**src/rtl/adiabatic_pkg.sv**
```systemverilog
// Shared types and the ramp level map for the adiabatic power-clock sequencer.
package adiabatic_pkg;

  typedef enum logic [1:0] {
    IDLE,
    START,
    RUN,
    STOP
  } seq_state_e;

  function automatic int phase_level(int p, int r, int h);
    if (p < r) return p + 1;
    if (p < r + h) return r;
    if (p < 2 * r + h) return 2 * r + h - 1 - p;
    return 0;
  endfunction

endpackage

```
**src/rtl/adiabatic_phase_wave.sv**
```systemverilog
// One power-clock phase: maps the global counter to this phase's level code.
module adiabatic_phase_wave
  import adiabatic_pkg::*;
#(
  parameter int NUM_PHASES  = 4,
  parameter int RAMP_STEPS  = 4,
  parameter int HOLD_CYCLES = 2,
  parameter int IDX         = 0,
  localparam int P     = 2 * RAMP_STEPS + 2 * HOLD_CYCLES,
  localparam int OFF   = P / NUM_PHASES,
  localparam int LW    = $clog2(RAMP_STEPS + 1),
  localparam int CW    = $clog2(P),
  localparam int SW    = CW + 1,
  localparam int SHIFT = IDX * OFF
) (
  input  logic [CW-1:0] cnt,
  input  logic          active,
  output logic [LW-1:0] level
);

  logic [SW-1:0] sum;
  logic [CW-1:0] pos;

  // (cnt - SHIFT) mod P without a divider
  always_comb begin
    sum = {1'b0, cnt} + SW'(P - SHIFT);
    pos = (sum >= SW'(P)) ? CW'(sum - SW'(P)) : CW'(sum);
    level = active
      ? LW'(phase_level(32'(pos), RAMP_STEPS, HOLD_CYCLES))
      : '0;
  end

endmodule

```
**src/rtl/adiabatic_phase_sequencer.sv**
```systemverilog
// Staggered stepwise-ramped power-clock sequencer with draining stop.
module adiabatic_phase_sequencer
  import adiabatic_pkg::*;
#(
  parameter int NUM_PHASES  = 4,
  parameter int RAMP_STEPS  = 4,
  parameter int HOLD_CYCLES = 2,
  localparam int P   = 2 * RAMP_STEPS + 2 * HOLD_CYCLES,
  localparam int OFF = P / NUM_PHASES,
  localparam int LW  = $clog2(RAMP_STEPS + 1),
  localparam int CW  = $clog2(P)
) (
  input  logic                     clk,
  input  logic                     rst,
  input  logic                     run_req,
  input  logic                     stall,
  output logic [NUM_PHASES*LW-1:0] phase_level,
  output logic [NUM_PHASES-1:0]    phase_active,
  output logic                     busy,
  output logic                     period_done
);

  if (P % NUM_PHASES != 0 || RAMP_STEPS < 1 || HOLD_CYCLES < 1) begin : g_bad
    $error("adiabatic_phase_sequencer: illegal parameters");
  end

  localparam logic [CW-1:0] LAST = CW'(P - 1);

  seq_state_e            state, state_n;
  logic [CW-1:0]         cnt, cnt_n, cnt_inc;
  logic [NUM_PHASES-1:0] active, active_n;
  logic                  pdone_n;

  always_ff @(posedge clk) begin
    if (rst) begin
      state       <= IDLE;
      cnt         <= '0;
      active      <= '0;
      period_done <= 1'b0;
    end else begin
      state       <= state_n;
      cnt         <= cnt_n;
      active      <= active_n;
      period_done <= pdone_n;
    end
  end

  always_comb begin
    state_n  = state;
    cnt_n    = cnt;
    active_n = active;
    pdone_n  = 1'b0;
    cnt_inc  = (cnt == LAST) ? '0 : cnt + CW'(1);
    unique case (state)
      IDLE: begin
        cnt_n = '0;
        if (run_req) begin
          state_n  = START;
          active_n = NUM_PHASES'(1);
        end
      end
      START: begin
        if (!stall) begin
          cnt_n = cnt_inc;
          if (!run_req) begin
            state_n = STOP;
          end else begin
            for (int i = 0; i < NUM_PHASES; i++)
              if (cnt_inc == CW'(i * OFF)) active_n[i] = 1'b1;
            if (active_n[NUM_PHASES-1]) state_n = RUN;
          end
        end
      end
      RUN: begin
        if (!stall) begin
          cnt_n   = cnt_inc;
          pdone_n = (cnt == LAST);
          if (!run_req) state_n = STOP;
        end
      end
      STOP: begin
        if (!stall) begin
          cnt_n = cnt_inc;
          // retire a phase as its local position wraps back to 0
          for (int i = 0; i < NUM_PHASES; i++)
            if (cnt == CW'((i * OFF + P - 1) % P)) active_n[i] = 1'b0;
          if (active_n == '0) begin
            state_n = IDLE;
            cnt_n   = '0;
          end
        end
      end
    endcase
  end

  for (genvar g = 0; g < NUM_PHASES; g++) begin : g_wave
    adiabatic_phase_wave #(
      .NUM_PHASES (NUM_PHASES),
      .RAMP_STEPS (RAMP_STEPS),
      .HOLD_CYCLES(HOLD_CYCLES),
      .IDX        (g)
    ) u_wave (
      .cnt   (cnt),
      .active(active[g]),
      .level (phase_level[g*LW +: LW])
    );
  end

  assign phase_active = active;
  assign busy         = (state != IDLE);

endmodule

```
**config.mk**
```make
export PLATFORM = ihp-sg13g2
export DESIGN_NAME = adiabatic_phase_sequencer
export DESIGN_NICKNAME = d
export VERILOG_FILES = /design/src/rtl/adiabatic_pkg.sv /design/src/rtl/adiabatic_phase_wave.sv /design/src/rtl/adiabatic_phase_sequencer.sv
export SDC_FILE = /design/constraint.sdc
export NUM_CORES = 1
export LEC_CHECK = 0
export ABC_CLOCK_PERIOD_IN_PS = 1230
export BUFFER_PORTS_ARGS = -buffer_cell sg13g2_buf_4
export CAP_MARGIN = 5
export CORE_UTILIZATION = 40
export DETAILED_ROUTE_END_ITERATION = 8
export SKIP_LAST_GASP = 1
export SYNTH_ARGS = -nofsm -noshare
export SYNTH_HDL_FRONTEND = slang
export SYNTH_SLANG_ARGS = --single-unit
```
**constraint.sdc**
```tcl
create_clock -name clk -period 1.23 [get_ports clk]
set_input_delay 0.246 -clock clk [delete_from_list [all_inputs] [get_ports clk]]
set_output_delay 0.246 -clock clk [all_outputs]
set_load 0.005 [all_outputs]
```
==> results of run 1 <==
power by group through the flow:
stage	Combinational, W	Sequential (W)	Clock (W)
floorplan	0.0000573	0.000503	0
global placement	0.0000813	0.000509	0
detailed placement	0.0000827	0.000509	0
CTS	0.0000839	0.000500	0.000137
global route	0.000101	0.000500	0.000154
finish	0.0000898	0.000500	0.000131
layer usage:
metal	vias up	track usage
Metal3	49	0.0826
Metal4	0	0
Metal2	514	0.136
Metal5	-	0
Metal1	589	-
worst max-delay path by stage:
stage / start / to / slack [ns]
6_report: cnt[3] / phase_level[7] / -0.04
2_1_floorplan: cnt[3] / phase_level[10] / 0.23
4_1_cts: cnt[2] / phase_level[10] / -0.004
5_1_grt: cnt[3] / phase_level[7] / -0.11
3_3_place_gp: cnt[3] / phase_level[10] / 0.01
3_5_place_dp: cnt[3] / phase_level[10] / -0.005
flip-flops by register name, summed over array words and instances (netlist names):
name          count
cnt               4
phase_active      4
state             2
period_done       1
per-stage QoR:
stage / cells / utilization
CTS: 183 / 0.522
global route: 200 / 0.574
floorplan: 149 / -
global placement: 177 / 0.506
finish: 200 / 0.574
detailed placement: 177 / 0.506
layout make-up:
type                            count  area [um^2]
Clock buffer                        3         27.2
Clock inverter                      1         5.44
Fill cell                         246         1790
Inverter                            5         34.5
Multi-Input combinational cell    111         1070
Sequential cell                    11          546
Tie cell                           11         79.8
Timing Repair Buffer               58          640
synth_stat cells, types with 2 or more instances:
cell | n | area share
buf_8 | 2 | 0.027
nand3_1 | 5 | 0.026
nor2b_2 | 2 | 0.015
mux2_1 | 2 | 0.021
and2_1 | 5 | 0.026
nand4_1 | 3 | 0.019
xnor2_1 | 2 | 0.017
nand2b_1 | 6 | 0.031
a21oi_1 | 8 | 0.042
a22oi_1 | 3 | 0.019
nor2_1 | 25 | 0.10
nor3_1 | 6 | 0.031
buf_1 | 7 | 0.029
nor2b_1 | 6 | 0.031
o21ai_1 | 13 | 0.068
inv_1 | 5 | 0.016
a221oi_1 | 2 | 0.017
dfrbpq_1 | 11 | 0.31
nand2_1 | 13 | 0.054
and4_1 | 3 | 0.025
worst max-delay path, delay by kind of cell, from the launching register on:
kind,cells,cell delay [ns]
compound gates,2,0.21
flops,1,0.24
buf+inv,2,0.19
simple gates,2,0.19
what timing repair did:
action	4_1_cts	5_1_grt
endpoints found under the setup margin	8	10
pin swaps	1	4
resized for setup	11	16
setup buffers	2	17
cell families (layout without fill, tap and decap cells):
logic type | count (synthesis) | after routing | share of synthesized area
xor gates and xnor gates | 3 | 3 | 0.0251
and+or+nand+nor | 78 | 78 | 0.392
AOI/OAI and AO/OA | 28 | 28 | 0.161
buffers and inverters | 16 | 67 | 0.0858
muxes | 2 | 2 | 0.0209
DFF | 11 | 11 | 0.311
other | 1 | 11 | 0.00418
==> impl_results.md, run 1 <==
* Status: complete, but fails checks
* Failing checks: negative setup slack
* Clk Latency, worst-skew pair at about 0.17 ns
* WL/cell at 20.4 um
* Sw frac at 0.190
* Final HPWL DP at 3030 um
* DR DRC count at 0
* Worst-margin pin slew at approximately 0.18 ns
* First-pass GRT wire length at 6370 um
* N_taps at 0
* YS warnings at 1
* Routed wl Metal4 at about 240 um
* Layout area overhead at 38.7%
* Vias in the first global route at 1,080
* Post-Route Hold Slack at 0.232 ns
* End of the worst hold path: phase_active[3]
* RSZ-0062 raised after global routing: true
* Vias per cell at 5.76
* Minimum clock period at 1.27 ns
* Main synth FF type: dfrbpq_1
* Max stage delay on crit path at 0.24 ns
* Cells after Synth at 139
* Cell area after synthesis at 1730 um^2
* Clk pin slew, worst setup/hold paths at 0.07 ns
* # IOs at 22
* WL Metal3 at 1760 um
* Pre-Repair DR Iteration Count at 4
* Crit path kind: flip-flop to output port
* Clk root buf: buf_2
* Total CTS buffers at 3
* Post-route cell area at 2410 um^2
* Relative slew slack at 0.929
* Routed via count at 1,152
* DIE HEIGHT at 101 um
* Cells on Worst Hold Path at 2
* Grt ovf at 0
* Reg2reg setup slack at 0.02 ns
* Max Cap Violations at 0
* Crit path capture type: output port
* Power Total at approximately 0.00072 W
* H-Tree Depth at 1
* Critical-path top delay cell: dfrbpq_2
* Final Max Slew Viols at 0
* WL final at 4080 um
* DR iter-0 viols at 134
* Sequential element share of the synthesized area at 0.311
* Die W at 101 um
* DR top layer: Metal4
* Post-route ant nets at 0
* Hold buffers post-CTS at 0
* Yosys cell types at 30
* Number of port buffers at 21
* Worst IR drop on VDD at 3050 uV
* CP startpoint kind: flip-flop
* Net Switching at ~0.00014 W
* Final hold vios at 0
* Worst r2r dst: cnt[2]
* Die footprint at 10,200 um^2
* Nets at 205
* Setup WS pre-CTS at -0.00491 ns
* Cell Pwr Density at between 200 and 300 nW/um^2
* HP Start: rst
* Internal at 0.000584 W
* Largest net degree at the start of global routing at 9
* Routability cong. at 0.485
* Number of antenna diodes at 0
* Worst reg2reg path depth at 7
* Setup violations, final at 1
* Post-route setup slack at -0.0371 ns
* Critical-path cell list: buf_2, nor2_1, a21o_1, o21ai_1, and2_1, buf_8
* Comb pwr share at 0.124
* Clock group share of total power at 0.182
* Mean Syn Cell Area at 12.5 um^2
* Core ar. at 4190 um^2
* Tcrit/Tclk final at 1.03
* Crit-path max FO at 5
* Fmax at 789 MHz
* Initial antenna violation count at 0
* GRT Util Overall at 0.0527
* Placed inst area at roughly 2100 um^2
* Clk sink count at 11
* TNS Setup at -0.0371 ns
* Commonest non-fill, non-tap cell in the layout: buf_1
* Clock Path Buffers at 2
* Req. time, crit path at 0.98 ns
* Hold crit path type: primary input to flip-flop
* Reg2reg start: cnt[2]
* Clock Skews at between 0.005 and 0.006 ns
* Static leakage at between 100 and 150 nW
* Clock tree from TritonCTS: done
* Metal2 Routed Length at 2080 um
* Reg power frac at 0.694
* Arr. time, crit path at 1.02 ns
* Synthesis-stage register bit count at 11
* Core Rows at 17
* Share of post-route cells with drive strength above 1 at 0.250
* Max-fanout violation count at 0
* Initial core utilization at 0.413
* Most frequent cells in the layout: buf_1 (29), nor2_1 (24), buf_4 (20), o21ai_1 (13), tiehi (11)
Note: power is estimated with default switching activity, not from simulation.
==> run 2, diff against run 1 <==
SKIP_LAST_GASP = not set   (was 1)
==> run 2 against run 1 <==
Effect of this change:
- the run still ends with negative setup slack unresolved
- sequential power hardly changed
- via count decreased by 1.3%
- critical path type unchanged
- clock power hardly changed
- wire length fell by 2.7%
- core utilization shrank 0.13 points
- register-to-register slack better by 0.04 ns
- final area fell by 0.23%
==> impl_results.md, run 2 (synthesis results as in run 1) <==
* Routability cong. at 0.485 (unchanged)
* Share of post-route cells with drive strength above 1 at 0.258 (was 0.250)
* Status: complete, but fails checks (unchanged)
* Crit path kind: flip-flop to output port (unchanged)
* Largest net degree at the start of global routing at 9 (unchanged)
* Worst r2r dst: state[0] (was cnt[2])
* Core ar. at 4190 um^2 (unchanged)
* WL final at 3970 um (was 4080 um)
* Hold crit path type: primary input to flip-flop (unchanged)
* H-Tree Depth at 1 (unchanged)
* Reg2reg setup slack at 0.06 ns (was 0.02 ns)
* Final hold vios at 0 (unchanged)
* WL/cell at 20.5 um (was 20.4 um)
* Crit path capture type: output port (unchanged)
* Clock Skews at 0.00587 ns (was 0.00551 ns)
* Worst reg2reg path depth at 9 (was 7)
* # IOs at 22 (unchanged)
* RSZ-0062 raised after global routing: true (unchanged)
* Worst-margin pin slew at 0.175 ns (was 0.179 ns)
* Post-Route Hold Slack at 0.228 ns (was 0.232 ns)
* Post-route cell area at 2400 um^2 (was 2410 um^2)
* HP Start: rst (unchanged)
* Die W at 101 um (unchanged)
* DR iter-0 viols at 83 (was 134)
* Max-fanout violation count at 0 (unchanged)
* Nets at 199 (was 205)
* Clock Path Buffers at 2 (unchanged)
* Hold buffers post-CTS at 0 (unchanged)
* Clk pin slew, worst setup/hold paths at 0.07 ns (about the same)
* Core Rows at 17 (unchanged)
* Post-route setup slack at -0.0351 ns (was -0.0371 ns)
* Finished Core Util at 0.572 (was 0.574)
* Initial antenna violation count at 0 (unchanged)
* Failing checks: negative setup slack (unchanged)
* Post-route ant nets at 0 (unchanged)
* Placed inst area at 2120 um^2 (unchanged)
* Clock tree from TritonCTS: done (unchanged)
* DR DRC count at 0 (unchanged)
* Clk Latency, worst-skew pair at 0.17 ns (about the same)
* Most frequent cells in the layout: nor2_1 (23), buf_1 (23), buf_4 (20), o21ai_1 (13), tiehi (11) (was buf_1 (29), nor2_1 (24), buf_4 (20), o21ai_1 (13), tiehi (11))
* Worst Setup EP: phase_level[10] (was phase_level[7])
* Req. time, crit path at 0.98 ns (about the same)
* Final Max Slew Viols at 0 (unchanged)
* Crit path from: cnt[1] (was cnt[3])
* Clk root buf: buf_2 (unchanged)
* Crit-path max FO at 8 (was 5)
* Vias in the first global route at 1,079 (was 1,080)
* Number of port buffers at 21 (unchanged)
* First-pass GRT wire length at 6420 um (was 6370 um)
* N_taps at 0 (unchanged)
* Fmax at 790 MHz (was 789 MHz)
* Minimum clock period at 1.27 ns (about the same)
* Setup violations, final at 2 (was 1)
* GRT Util Overall at 0.0531 (was 0.0527)
* Total CTS buffers at 3 (unchanged)
* Tcrit/Tclk final at 1.03 (about the same)
* CP startpoint kind: flip-flop (unchanged)
* Final HPWL DP at 3030 um (unchanged)
* Static leakage at 127 nW (was 126 nW)
* Routed via count at 1,137 (was 1,152)
* Arr. time, crit path at 1.02 ns (about the same)
* Die footprint at 10,200 um^2 (unchanged)
* Layout area overhead at 38.4% (was 38.7%)
* Pre-Repair DR Iteration Count at 4 (unchanged)
* Reg2reg start: cnt[1] (was cnt[2])
* Relative slew slack at 0.930 (was 0.929)
* Initial core utilization at 0.413 (unchanged)
* Worst IR drop on VDD at 2220 uV (was 3050 uV)
* Max Cap Violations at 0 (unchanged)
* Vias per cell at 5.86 (was 5.76)
* Clk sink count at 11 (unchanged)
* Cell Pwr Density at 302 nW/um^2 (was 300 nW/um^2)
* Number of antenna diodes at 0 (unchanged)
* Power Total at 0.000726 W (was 0.000721 W)
* Grt ovf at 0 (unchanged)
* DIE HEIGHT at 101 um (unchanged)
[run 2: area by class of cell]
| type | count | area [um^2] |
|---|---|---|
| clock buffer | 3 | 27.2 |
| clock inverter | 1 | 5.44 |
| fill | 242 | 1790 |
| inverter | 5 | 32.7 |
| multi-input combinational | 111 | 1080 |
| sequential | 11 | 546 |
| tie | 11 | 79.8 |
| timing repair buffer | 52 | 626 |
[run 2: critical path: stages, from the launching register on]
cell      delay [ns]
dfrbpq_2        0.24
buf_1           0.10
nor2b_2         0.10
nand2_2         0.08
o21ai_1         0.13
and2_1          0.13
buf_8           0.07
[run 2: per-stage QoR]
step	setup TNS, ns	setup slack, ns	cells
2_1_floorplan	0	0.231	149
4_1_cts	0	0.000427	183
6_report	-0.0469	-0.0351	194
3_3_place_gp	0	0.0147	177
5_1_grt	-0.594	-0.123	194
3_5_place_dp	-0.00491	-0.00491	177
[run 2: where the power goes]
part	total, W	internal [W]	switching [W]
sequential	0.000501	0.000491	0.0000103
combinational	0.0000940	0.0000465	0.0000475
clock	0.000131	0.0000514	0.0000796
total	0.000726	0.000588	0.000137
[run 2: repair_timing]
action                                  CTS  global route
pin swaps                                 1             8
setup buffers                             2            12
gates resized for setup                  12            18
endpoints found under the setup margin    8            11
[run 2: worst min-delay path by stage]
stage          slack (ns)         endpoint  cells after the start
2_1_floorplan        0.30  phase_active[3]                      1
3_3_place_gp         0.37         state[1]                      2
3_5_place_dp         0.36      period_done                      1
4_1_cts              0.22  phase_active[3]                      2
5_1_grt              0.22  phase_active[3]                      2
6_report             0.23  phase_active[3]                      2
[run 2: per-layer routing]
| metal | routed length (um) | vias to the layer above | GRT usage |
|---|---|---|---|
| Metal1 | - | 579 | - |
| Metal2 | 1990 | 523 | 0.138 |
| Metal3 | 1770 | 35 | 0.0823 |
| Metal4 | 209 | 0 | 0 |
| Metal5 | 0 | - | 0 |
==> run 3, diff against run 2 <==
CELL_PAD_IN_SITES_DETAIL_PLACEMENT = 0   (was not set)
CELL_PAD_IN_SITES_GLOBAL_PLACEMENT = 1   (was not set)
PLACE_DENSITY_LB_ADDON = 0.1   (was not set)
==> run 3 against run 2 <==
Effect of this change:
- the run now ends clean
- worst setup slack better by 0.051 ns
- wire length increased by 4.2%
- final area grew 1.2%
- sequential share of layout area decreased by 0.27 points
- non-clock buffer count unchanged
- total power barely moved
- clock power about the same
- final cell count unchanged
- combinational power shrank 1%
- hold slack got worse by 0.0090 ns
- critical path type unchanged
- critical endpoint unchanged
- largest power group unchanged
- highest routed layer unchanged
==> impl_results.md, run 3 (synthesis results as in run 1) <==
* Status: finished, final reports clean (was complete, but fails checks)
* Largest net degree at the start of global routing at 9 (unchanged)
* Cell Pwr Density at 299 nW/um^2 (was 302 nW/um^2)
* Req. time, crit path at 0.98 ns (about the same)
* Vias in the first global route at 1,132 (was 1,079)
* Clk sink count at 11 (unchanged)
* Post-route ant nets at 0 (unchanged)
* Placed inst area at 2140 um^2 (was 2120 um^2)
* Nets at 199 (unchanged)
* Static leakage at 125 nW (was 127 nW)
* Placed Cells at 179 (was 177)
* Worst IR drop on VDD at 4340 uV (was 2220 uV)
* Vias per cell at 5.87 (was 5.86)
* Cell Count, Final, Fillers Out at 194 (unchanged)
* First-pass GRT wire length at 6520 um (was 6420 um)
* Pre-Repair DR Iteration Count at 4 (unchanged)
* Clk pin slew, worst setup/hold paths at 0.08 ns (was 0.07 ns)
* # IOs at 22 (unchanged)
* Finished Core Util at 0.579 (was 0.572)
* Routability cong. at 0.484 (was 0.485)
* HP Start: rst (unchanged)
* Sw frac at 0.193 (was 0.189)
* TNS Setup at 0 ns (was -0.0469 ns)
* Grt ovf at 0 (unchanged)
* Total CTS buffers at 3 (unchanged)
* Hold crit path type: primary input to flip-flop (unchanged)
* N_taps at 0 (unchanged)
* Post-route cell area at 2430 um^2 (was 2400 um^2)
* Core Rows at 17 (unchanged)
* Clock Path Buffers at 2 (unchanged)
* Internal at 0.000586 W (was 0.000588 W)
* Max Cap Violations at 0 (unchanged)
* Max-fanout violation count at 0 (unchanged)
* Clock Skews at 0.0112 ns (was 0.00587 ns)
* Worst reg2reg path depth at 7 (was 9)
* Number of port buffers at 21 (unchanged)
* Core ar. at 4190 um^2 (unchanged)
* Cells on Worst Hold Path at 2 (unchanged)
* Setup violations, final at 0 (was 2)
* Reg power frac at 0.687 (was 0.690)
* Share of post-route cells with drive strength above 1 at 0.268 (was 0.258)
* Final HPWL DP at 3150 um (was 3030 um)
* Tcrit/Tclk final at 0.987 (was 1.03)
* Relative slew slack at 0.928 (was 0.930)
* Worst r2r dst: cnt[1] (was state[0])
* DIE HEIGHT at 101 um (unchanged)
* Crit path capture type: output port (unchanged)
* H-Tree Depth at 1 (unchanged)
* Most frequent cells in the layout: nor2_1 (23), buf_1 (23), buf_4 (19), o21ai_1 (13), tiehi (11) (was nor2_1 (23), buf_1 (23), buf_4 (20), o21ai_1 (13), tiehi (11))
* Clock group share of total power at 0.185 (was 0.181)
* Net Switching at 0.000140 W (was 0.000137 W)
* Crit-path max FO at 6 (was 8)
* Number of antenna diodes at 0 (unchanged)
* End of the worst hold path: phase_active[3] (unchanged)
* Die footprint at 10,200 um^2 (unchanged)
* Initial core utilization at 0.413 (unchanged)
* WL final at 4140 um (was 3970 um)
* Routed via count at 1,138 (was 1,137)
* CP startpoint kind: flip-flop (unchanged)
* Crit path kind: flip-flop to output port (unchanged)
* Clk Latency, worst-skew pair at 0.17 ns (about the same)
* GRT Util Overall at 0.0555 (was 0.0531)
* Initial antenna violation count at 0 (unchanged)
* Fmax at 823 MHz (was 790 MHz)
* Worst-margin pin slew at 0.180 ns (was 0.175 ns)
* WL/cell at 21.3 um (was 20.5 um)
* Minimum clock period at 1.21 ns (was 1.27 ns)
* DR iter-0 viols at 75 (was 83)
* Die W at 101 um (unchanged)
* Reg2reg setup slack at 0.06 ns (about the same)
* RSZ-0062 raised after global routing: true (unchanged)
* Comb pwr share at 0.127 (was 0.129)
* Final Max Slew Viols at 0 (unchanged)
* Arr. time, crit path at 0.97 ns (was 1.02 ns)
* DR DRC count at 0 (unchanged)
* Layout area overhead at 40.1% (was 38.4%)
* Clk root buf: buf_2 (unchanged)
* Reg2reg start: cnt[1] (unchanged)
* Final hold vios at 0 (unchanged)
* Clock tree from TritonCTS: done (unchanged)
-- run 3: cell count changes in the layout (fill, tap and decap cells not counted) --
| cell | previous run | this run |
|---|---|---|
| buf_2 | 6 | 5 |
| buf_4 | 20 | 19 |
| buf_8 | 6 | 8 |
| inv_1 | 5 | 4 |
| inv_2 | 0 | 1 |
| nor2b_1 | 5 | 4 |
| nor2b_2 | 3 | 4 |
-- run 3: worst max path at each step --
stage                 from              end  depth (start not counted)
CTS                 cnt[3]   phase_level[9]                          6
global route        cnt[2]  phase_level[10]                          7
floorplan           cnt[3]  phase_level[10]                          7
detailed placement  cnt[1]           cnt[1]                          7
global placement    cnt[1]           cnt[1]                          7
finish              cnt[2]  phase_level[10]                          7
-- run 3: stage by stage --
step           hold WS, ns  setup WS (ns)  total power [W]
6_report             0.219         0.0155         0.000726
5_1_grt              0.220        -0.0582         0.000752
4_1_cts              0.223       0.000193         0.000722
3_5_place_dp         0.372         0.0956         0.000592
3_3_place_gp         0.357         0.0944         0.000592
2_1_floorplan        0.299          0.231         0.000560
-- run 3: worst max-delay path, cell delays in order, from the launching register on --
cell and delay [ns]:
dfrbpq_2 0.23, buf_8 0.09, nor2_2 0.10, a21oi_2 0.05
nand2b_1 0.09, o21ai_1 0.04, and2_1 0.12, buf_8 0.07
-- run 3: repair_timing --
| item | CTS | global route |
|---|---|---|
| setup buffers | 1 | 10 |
| endpoints found under the setup margin | 9 | 10 |
| hold buffers | 0 | 0 |
| gates resized for setup | 8 | 25 |
| pin swaps | 0 | 7 |
-- run 3: layout make-up --
class                   instances  area [um^2]
clock inverters                 1         5.44
tie cells                      11         79.8
multi-input cells             111         1090
clock buffers                   3         27.2
flip-flops and latches         11          546
inverters                       5         34.5
fillers                       252         1770
repair buffers                 52          650
-- run 3: power groups by stage --
| stage | registers [W] | logic [W] | clock network (W) |
|---|---|---|---|
| 2_1_floorplan | 0.000503 | 0.0000573 | 0 |
| 3_3_place_gp | 0.000508 | 0.0000840 | 0 |
| 3_5_place_dp | 0.000508 | 0.0000837 | 0 |
| 4_1_cts | 0.000498 | 0.0000845 | 0.000139 |
| 5_1_grt | 0.000499 | 0.000104 | 0.000150 |
| 6_report | 0.000499 | 0.0000926 | 0.000134 |
-- run 3: per-layer routing --
| metal | part of all wire | wire, um | track usage | vias to the layer above |
|---|---|---|---|---|
| Metal2 | 0.49 | 2020 | 0.134 | 522 |
| Metal1 | - | - | - | 582 |
| Metal4 | 0.039 | 160 | 0.00523 | 0 |
| Metal5 | 0 | 0 | 0 | - |
| Metal3 | 0.47 | 1960 | 0.0892 | 34 |
